$ cat config.mk
export PLATFORM = ihp-sg13g2
export DESIGN_NAME = pulse_send
export DESIGN_NICKNAME = d
export VERILOG_FILES = /design/src/rtl/pulse_send_pkg.sv /design/src/rtl/pulse_send_sync_ff.sv /design/src/rtl/pulse_send.sv
export SDC_FILE = /design/constraint.sdc
export NUM_CORES = 1
export LEC_CHECK = 0
export ABC_CLOCK_PERIOD_IN_PS = 800
export BUFFER_PORTS_ARGS = -buffer_cell sg13g2_buf_2
export CORE_AREA = 20 20 83 86
export DETAILED_ROUTE_END_ITERATION = 16
export DIE_AREA = 0 0 103 106
export GPL_ROUTABILITY_DRIVEN = 0
export GPL_TIMING_DRIVEN = 0
export PLACE_DENSITY = 0.56
export REMOVE_ABC_BUFFERS = 1
export SLEW_MARGIN = 20
export SYNTH_ARGS = -nofsm -noshare
export SYNTH_HDL_FRONTEND = slang
export SYNTH_SLANG_ARGS = --single-unit
$ cat constraint.sdc
create_clock -name CLK -period 0.8 [get_ports CLK]
set_input_delay 0.16 -clock CLK [delete_from_list [all_inputs] [get_ports CLK]]
set_output_delay 0.16 -clock CLK [all_outputs]
set_load 0.05 [all_outputs]
$ cat src/rtl/pulse_send_pkg.sv
// Shared definitions for the toggle request/acknowledge pulse sender.
package pulse_send_pkg;

  // Handshake FSM encoding, shared with the matching receiver.
  typedef enum logic {
    ST_IDLE     = 1'b0,
    ST_WAIT_ACK = 1'b1
  } pulse_state_e;

  localparam int unsigned DEF_CNT_W    = 4;
  localparam int unsigned DEF_SYNC_STG = 2;

endpackage

$ cat src/rtl/pulse_send_sync_ff.sv
// Multi-flop level synchronizer for the acknowledge toggle from the far domain.
module pulse_send_sync_ff #(
  parameter int unsigned P_STG = 2
) (
  input  logic clk,
  input  logic rst_n,
  input  logic d_i,
  output logic q_o
);

  logic [P_STG-1:0] stg_q;
  logic [P_STG-1:0] stg_d;

  // Shift the asynchronous level one stage deeper each cycle.
  always_comb begin
    stg_d = {stg_q[P_STG-2:0], d_i};
  end

  // Synchronizer chain register; all stages clear on reset.
  always_ff @(posedge clk or negedge rst_n) begin
    if (!rst_n) begin
      stg_q <= '0;
    end else begin
      stg_q <= stg_d;
    end
  end

  assign q_o = stg_q[P_STG-1];

endmodule

$ cat src/rtl/pulse_send.sv
// Sending end of a toggle request/acknowledge crossing. Incoming pulses are
// counted; one pending event at a time is launched as a REQ_TGL_O transition
// and is complete once the synchronized ACK level matches REQ_TGL_O.
//
// Handshake: an event is "in flight" from the edge that inverts REQ_TGL_O
// until the edge on which ack_s == REQ_TGL_O is seen in WAIT_ACK; the next
// launch can happen no earlier than the edge after that.
module pulse_send
  import pulse_send_pkg::*;
#(
  parameter int unsigned P_CNT_W    = DEF_CNT_W,
  parameter int unsigned P_SYNC_STG = DEF_SYNC_STG
) (
  input  logic               CLK,
  input  logic               XRST,
  input  logic               PULSE_I,
  output logic               REQ_TGL_O,
  input  logic               ACK_TGL_I,
  output logic [P_CNT_W-1:0] PEND_O,
  output logic               BUSY_O,
  output logic               OVF_O,
  input  logic               OVF_CLR_I,
  output logic               STATE_DBG_O
);

  localparam logic [P_CNT_W-1:0] CNT_MAX = '1;
  localparam logic [P_CNT_W-1:0] CNT_ONE = {{(P_CNT_W-1){1'b0}}, 1'b1};

  pulse_state_e       state_q, state_d;
  logic               req_q, req_d;
  logic [P_CNT_W-1:0] pend_q, pend_d;
  logic               ovf_q, ovf_d;

  logic ack_s;
  logic launch;
  logic accept;
  logic drop;

  pulse_send_sync_ff #(
    .P_STG (P_SYNC_STG)
  ) u_ack_sync (
    .clk   (CLK),
    .rst_n (XRST),
    .d_i   (ACK_TGL_I),
    .q_o   (ack_s)
  );

  // Decide launch/accept/drop for this edge; a launch frees a slot so a
  // saturated counter can still accept a coincident pulse.
  always_comb begin
    launch = 1'b0;
    accept = 1'b0;
    drop   = 1'b0;
    launch = (state_q == ST_IDLE) && (pend_q != '0);
    accept = PULSE_I && ((pend_q != CNT_MAX) || launch);
    drop   = PULSE_I && !accept;
  end

  // Pending counter: accept and launch together cancel out.
  always_comb begin
    pend_d = pend_q;
    if (accept && !launch) begin
      pend_d = pend_q + CNT_ONE;
    end else if (launch && !accept) begin
      pend_d = pend_q - CNT_ONE;
    end
  end

  // Handshake FSM; ack_s is only looked at while waiting.
  always_comb begin
    state_d = state_q;
    req_d   = req_q;
    case (state_q)
      ST_IDLE: begin
        if (launch) begin
          req_d   = ~req_q;
          state_d = ST_WAIT_ACK;
        end
      end
      ST_WAIT_ACK: begin
        if (ack_s == req_q) begin
          state_d = ST_IDLE;
        end
      end
      default: state_d = ST_IDLE;
    endcase
  end

  // Sticky overflow; a drop on the same edge as a clear wins.
  always_comb begin
    ovf_d = ovf_q;
    if (drop) begin
      ovf_d = 1'b1;
    end else if (OVF_CLR_I) begin
      ovf_d = 1'b0;
    end
  end

  // State registers; reset discards everything pending or in flight.
  always_ff @(posedge CLK or negedge XRST) begin
    if (!XRST) begin
      state_q <= ST_IDLE;
      req_q   <= 1'b0;
      pend_q  <= '0;
      ovf_q   <= 1'b0;
    end else begin
      state_q <= state_d;
      req_q   <= req_d;
      pend_q  <= pend_d;
      ovf_q   <= ovf_d;
    end
  end

  assign REQ_TGL_O   = req_q;
  assign PEND_O      = pend_q;
  assign OVF_O       = ovf_q;
  assign BUSY_O      = (state_q == ST_WAIT_ACK) || (pend_q != '0);
  assign STATE_DBG_O = state_q;

endmodule

* Word level (Yosys, flattened, before mapping) *
Cells that the tools add are included.

operators by class
  reductions and logical operators = 13
  bitwise gates (word level) = 2
  muxes and demuxes = 7
  equal/unequal tests = 2
  add/sub/neg operators = 2

operators by type and width
  cell                 number
  $mux 4               2
  $logic_and 1x1->1    5
  $add 4x1->4 const B  1
  $mux 1               4
  $ne 4x4->1 const B   1
  $reduce_bool 2->1    2
  $reduce_bool 4->1    1
  $sub 4x1->4 const B  1
  $logic_not 1->1      2
  $logic_or 1x1->1     2
  $not 1->1            2
  $pmux 1 s2           1
  $reduce_and 2->1     1
  $eq 1x1->1           1

storage, ports and cells
  word-level logic and storage cells = 31
  input bits = 5
  register bits after elaboration = 9

* Logic depth before layout (Yosys ltp) *
Gate-level depths: netlist of the first run.

  word-level depth = 8
  gate-level depth with buffers = 5
  depth with buffers taken out = 4

* By module *
From an unflattened synthesis of the first run, not the netlist that was laid out.

unflattened totals
  cell total of the unflattened synthesis = 61
  area, all modules = 1008.7 um^2

modules (own cells, without submodules)
  module              seq. area each (um^2)  times used  cells an instance  area each (um^2)
  pulse_send          342.9                  1           59                 910.7
  pulse_send_sync_ff  98.0                   1           2                  98.0

* Worst setup path after synthesis of the first run *
No wires, ideal clock.

  path kind = register -> register
  start point = register pend_q[2] (netlist: PEND_O[2])
  end point = register state_q (netlist: STATE_DBG_O)
  buffers on the path = 1
  data arrival time = 1.038 ns
  stages on the path, launching flop included = 6
  clock period less this slack = 1.158 ns
  setup slack = -0.358 ns
  cells stage by stage = dfrbpq_1 > buf_8 > or2_1 > nor3_2 > nand2_1 > and2_1

between the ends
  cells in the longest elaborated chain, start to end = 4

RTL lines
  what                    line               source
  from (decl)             pulse_send.sv:31   logic [P_CNT_W-1:0] pend_q, pend_d;
  from (signal assigned)  pulse_send.sv:109  pend_q <= pend_d;
  $reduce_bool 4->1       pulse_send.sv:54   launch = (state_q == ST_IDLE) && (pend_q != '0);
  $logic_and 1x1->1       pulse_send.sv:54
  $mux 1                  pulse_send.sv:75   if (launch) begin
  $pmux 1 s2              pulse_send.sv:73   case (state_q)
  net state_d             pulse_send.sv:29   pulse_state_e state_q, state_d;
  to (signal assigned)    pulse_send.sv:107  state_q <= state_d;
  to (decl)               pulse_send.sv:29

The timed path passes the listed nets, and every way through them passes these cells.
A chain may end at the register's enable or synchronous reset.

* Worst setup path after layout of the first run *
  start point = register pend_q[2] (netlist: PEND_O[2])
  end point = output BUSY_O

between the ends
  cells in the longest elaborated chain, start to end = 2

RTL lines
  what               line               source
  $reduce_bool 4->1  pulse_send.sv:117  assign BUSY_O = (state_q == ST_WAIT_ACK) || (pend_q != '0);
  $logic_or 1x1->1   pulse_send.sv:117
  to (decl)          pulse_send.sv:20   output logic BUSY_O,

Every way passes these cells.

==> results of run 1 <==
## cells in the mapped netlist (2+ instances only)
cell type,number,area [um2]
a21o_1,3,38.1
or2_1,2,18.1
nand2b_1,2,18.1
buf_8,3,70.8
nor2b_1,3,27.2
xnor2_1,2,29.0
a21oi_1,2,18.1
o21ai_1,7,63.5
a221oi_1,2,29.0
a22oi_1,3,32.5
and2_1,3,27.2
dfrbpq_1,9,441
inv_1,2,10.9
nand2_1,3,21.8
## where the power goes
| group | total [uW] | internal [uW] | switching (uW) |
|---|---|---|---|
| Clock | 170 | 78.1 | 92.1 |
| Combinational | 1050 | 504 | 541 |
| Sequential | 843 | 770 | 73.3 |
| Total | 2060 | 1350 | 706 |
## what timing repair did
| item | 4_1_cts | 5_1_grt |
|---|---|---|
| gates resized for setup | 29 | 5 |
| pin swaps | 10 | 8 |
| setup buffers | 15 | 7 |
| setup endpoints to repair | 11 | 11 |
| hold buffers | 0 | 0 |
| endpoints found under the hold margin | 0 | 0 |
## worst min path at each step
stage | cells after the start | end | startpoint | slack (ns)
floorplan | 0 | u_ack_sync.stg_q[1] | u_ack_sync.stg_q[0] | 0.18
global placement | 0 | u_ack_sync.stg_q[1] | u_ack_sync.stg_q[0] | 0.18
detailed placement | 0 | u_ack_sync.stg_q[1] | u_ack_sync.stg_q[0] | 0.19
CTS | 1 | u_ack_sync.stg_q[0] | ACK_TGL_I | 0.09
global route | 1 | u_ack_sync.stg_q[0] | ACK_TGL_I | 0.07
finish | 1 | u_ack_sync.stg_q[0] | ACK_TGL_I | 0.09
## critical path: cells and delay by family, from the launching register on
kind | cells | cell delay (ns)
buffers and inverters | 2 | 0.18
and+or+nand+nor | 3 | 0.29
DFF | 1 | 0.20
## flip-flops by register name, summed over array words and instances (netlist names)
name and flops:
PEND_O 4, u_ack_sync.stg_q 2, OVF_O 1, REQ_TGL_O 1
STATE_DBG_O 1
## cell type report
cell class                      count  area share (%)
Multi-Input combinational cell     41            33.3
Timing Repair Buffer               39            30.3
Clock inverter                      1           0.401
Clock buffer                        3            2.01
Sequential cell                     9            33.2
Inverter                            2           0.802
## kinds of logic after synthesis
family,after synthesis
AND/OR/NAND/NOR,21
buffers and inverters,6
XOR/XNOR,3
flip-flops,9
AO/OA/AOI/OAI,17
## layer usage
layer	up-vias	wire, um	global-route usage, %
Metal3	7	828	3.69
Metal2	233	1270	7.68
Metal5	-	0	0
Metal4	0	17	0
Metal1	283	-	-
## per-stage QoR
stage / instance area, um2 / setup TNS [ns] / instances / worst slack [ns] / hold WS [ns]
after global placement: 985 / -0.214 / 64 / -0.0999 / 0.185
final: 1360 / -0.390 / 95 / -0.183 / 0.0892
after detailed placement: 1040 / -0.922 / 72 / -0.198 / 0.187
after global routing: 1360 / -0.718 / 95 / -0.223 / 0.0743
after CTS: 1320 / -0.451 / 90 / -0.204 / 0.0877
after floorplan: 876 / -1.22 / 52 / -0.336 / 0.184
==> results.toml, run 1 <==
[flow_run]
maxCapViolCount = 0

[finish]
nNetsFinal = 101
multi_input_comb_area_um2 = 452
layout.cells.most_common = "buf_1"
final_cell_mix = "buf_1, buf_2, o21ai_1"
seq_area_um2 = 450
layout-drive-gt1-share_pct = 36.8
utilization_pct = 36.0
syn_to_final_growth_pct = 41.1
fillCellCount = 259
antenna_cells = 0

[run_status]
violations = "negative setup slack"
status = "finished, violations left"

[detailed_routing]
num_vias = 523
dr.pass1.iters = 4
drt-total-wl_um = 2120
drtAntennaViolNets = 0
drtIter0Drc = 27
drc = 0
wl_per_cell_um = 22.3
viasPerCell = 5.51

[clock_tree]
cts.path.max_buffers = 2
clk_pin_slew_ns = 0.05
cts_sinks = 9
htreeDepth = 1
cts_tree = "done"
insertion_delay_ns = 0.15
cts_buffers = 3
cts_root_buf = "buf_2"

[global_route]
grt_pass1_vias = 559
grt_pass1_wl_um = 3310
grt-ovfl-total = 0
grt_max_degree = 9
antenna_found_initial = 0
globalRouteTotalUtil_pct = 2.69

[power]
p_leak_uw = 0.157
p_total_uw = 2060
power_density_nw_per_um2 = 1520
vdd_ir_drop_max_uv = 5710

[sta]
fin_crit_ns = 0.983
skew_ns = 0.00184
rsz0062_at_grt = "yes"
maxSlewHeadroom_pct = 91.3
drv_fanout = 0
setup_ws_ns = -0.183
hold_viol = 0
period_share_pct = 123
final_max_slew_viol_count = 0
setup_violations = 6
tightest_slew_ns = 0.217
fmax_mhz = 1020

[floorplanning]
dieArea_um2 = 10900
die_y_um = 106
n_tap_cell = 0
pin_count = 13
core-area_um2 = 3770
die_x_um = 103
num_rows = 16
initial_utilization_pct = 25.5

[synth]
syn_inst = 56
ys.flop_type = "dfrbpq_1"
ys_warn_count = 1
synthSimpleGateAreaFrac_pct = 20.8
synth_comb_area_leader = "simple AND/OR/NAND/NOR gates"
ys_seq_area_share_pct = 45.9
synth_compound_area_share_pct = 18.9
synth_cell_type_count = 24
avgSynthCellArea_um2 = 17.2
synthMuxAreaShare_pct = 0
synth_seq_cells = 9
synth_area_um2 = 962
synthXorXnorAreaFrac_pct = 4.53

[critical_path]
crit_path_end = "BUSY_O"
cp-end-kind = "primary output"
required_ns = 0.64
r2r-end = "PEND_O[0]"
r2r_cells = 7
worst-setup-path-type = "reg -> out"
r2r_start = "PEND_O[2]"
cp_max_fo = 2
cp.arrival_ns = 0.82
startpoint = "PEND_O[2]"
cp-start-kind = "flip-flop"
slowest_stage = "dfrbpq_2"
path_cells = "buf_8 -> or2_1 -> nor3_2 -> nand2_2 -> buf_8"
max_stage_delay_ns = 0.20
r2r_slack_ns = -0.14
crit_top_cell = "buf_8"

[place]
dp_hpwl_um = 1470
portBuffers = 12

[min_path]
hold_class = "in -> reg"
Power figures use the tool's default switching activity.
==> inputs of run 2 (changes only) <==
PLACE_DENSITY = 0.52   (was 0.56)
==> results.toml, run 2 (synthesized netlist as in run 1, its figures left out) <==
[critical_path]
r2r_slack_ns = -0.07
cp.arrival_ns = 0.76
r2r-end = "PEND_O[0]"
cp-end-kind = "primary output"
worst-setup-path-type = "reg -> out"
path_delay_family = "simple AND/OR/NAND/NOR gates"
cp_max_fo = 3
max_stage_delay_ns = 0.20
path_cells = "or2_1 -> nor3_2 -> nand2_2 -> buf_8"
r2r_cells = 6
cp-start-kind = "flip-flop"
required_ns = 0.64
r2r_start = "PEND_O[3]"
slowest_stage = "dfrbpq_2"
startpoint = "PEND_O[3]"
path_buf_inv = 1

[finish]
largest_register_ffs = 4
layout.cells.most_common = "buf_1"
final_cell_mix = "buf_1, buf_2, o21ai_1"
multi_input_comb_area_um2 = 441
fillCellCount = 251
antenna_cells = 0
syn_to_final_growth_pct = 32.5
utilization_pct = 33.8
layout-drive-gt1-share_pct = 33.3
seq_area_um2 = 448
nNetsFinal = 96

[detailed_routing]
viasPerCell = 5.63
drtAntennaViolNets = 0
wl_per_cell_um = 20.8
num_vias = 507
drtIter0Drc = 29
dr.pass1.iters = 4
drc = 0
drt-total-wl_um = 1880

[power]
p_leak_uw = 0.163
power_density_nw_per_um2 = 1510
vdd_ir_drop_max_uv = 11000
p_total_uw = 1920

[clock_tree]
cts.path.max_buffers = 2
htreeDepth = 1
insertion_delay_ns = 0.15
cts_buffers = 3
cts_tree = "done"
cts_sinks = 9
cts_root_buf = "buf_2"
clk_pin_slew_ns = 0.05

[floorplanning]
n_tap_cell = 0
dieArea_um2 = 10900
num_rows = 16
pin_count = 13
initial_utilization_pct = 25.5
die_y_um = 106
core-area_um2 = 3770
die_x_um = 103

[sta]
fin_crit_ns = 0.925
drv_fanout = 0
rsz0062_at_grt = "yes"
hold_viol = 0
holdWs_ns = 0.0962
fmax_mhz = 1080
skew_ns = 0.00318
maxSlewHeadroom_pct = 91.0
tightest_slew_ns = 0.227
fin_tns_setup_ns = -0.232
period_share_pct = 116
setup_violations = 5
setup_ws_ns = -0.125
final_max_slew_viol_count = 0

[flow_run]
maxCapViolCount = 0

[min_path]
holdPathStages = 1
hold_class = "in -> reg"
holdPathEnd = "u_ack_sync.stg_q[0]"
min_from = "ACK_TGL_I"

[global_route]
grt_pass1_wl_um = 2930
grt-ovfl-total = 0
grt_max_degree = 9
antenna_found_initial = 0
grt_pass1_vias = 487
globalRouteTotalUtil_pct = 2.40

[run_status]
status = "finished, violations left"
violations = "negative setup slack"

[place]
dp_hpwl_um = 1360
portBuffers = 12
==> run 2: layout make-up <==
type                            instances  area share [%]
Clock buffer                            3            2.14
Clock inverter                          1           0.427
Inverter                                2           0.855
Multi-Input combinational cell         41            34.6
Sequential cell                         9            35.2
Timing Repair Buffer                   34            26.8
==> run 2: per-stage QoR <==
step                worst slack [ns]  area (um2)  instances
detailed placement            -0.188        1040         72
global placement             -0.0992         985         64
finish                        -0.125        1270         90
floorplan                     -0.336         876         52
global route                  -0.174        1270         90
CTS                           -0.213        1220         83
==> run 2: worst max-delay path by stage <==
stage	slack, ns	end	depth (start not counted)
after global placement	-0.1	BUSY_O	4
after floorplan	-0.34	STATE_DBG_O	4
final	-0.12	BUSY_O	4
after detailed placement	-0.19	BUSY_O	5
after CTS	-0.21	BUSY_O	5
after global routing	-0.17	BUSY_O	4
==> run 2: power by group <==
part	internal, uW	switching, uW	total [uW]
sequential	766	64.5	830
clock	78.0	89.5	168
combinational	421	502	923
total	1260	656	1920
==> run 2: what timing repair did <==
action	in CTS	in global routing
hold buffers	0	0
setup buffers	10	10
gates resized for setup	21	8
pin swaps	8	11
setup endpoints to repair	11	11
==> run 2: layer usage <==
metal | up-vias | routed length, um | GRT usage (%)
Metal5 | - | 0 | 0
Metal4 | 0 | 16 | 0
Metal3 | 8 | 787 | 3.39
Metal2 | 227 | 1070 | 6.71
Metal1 | 272 | - | -
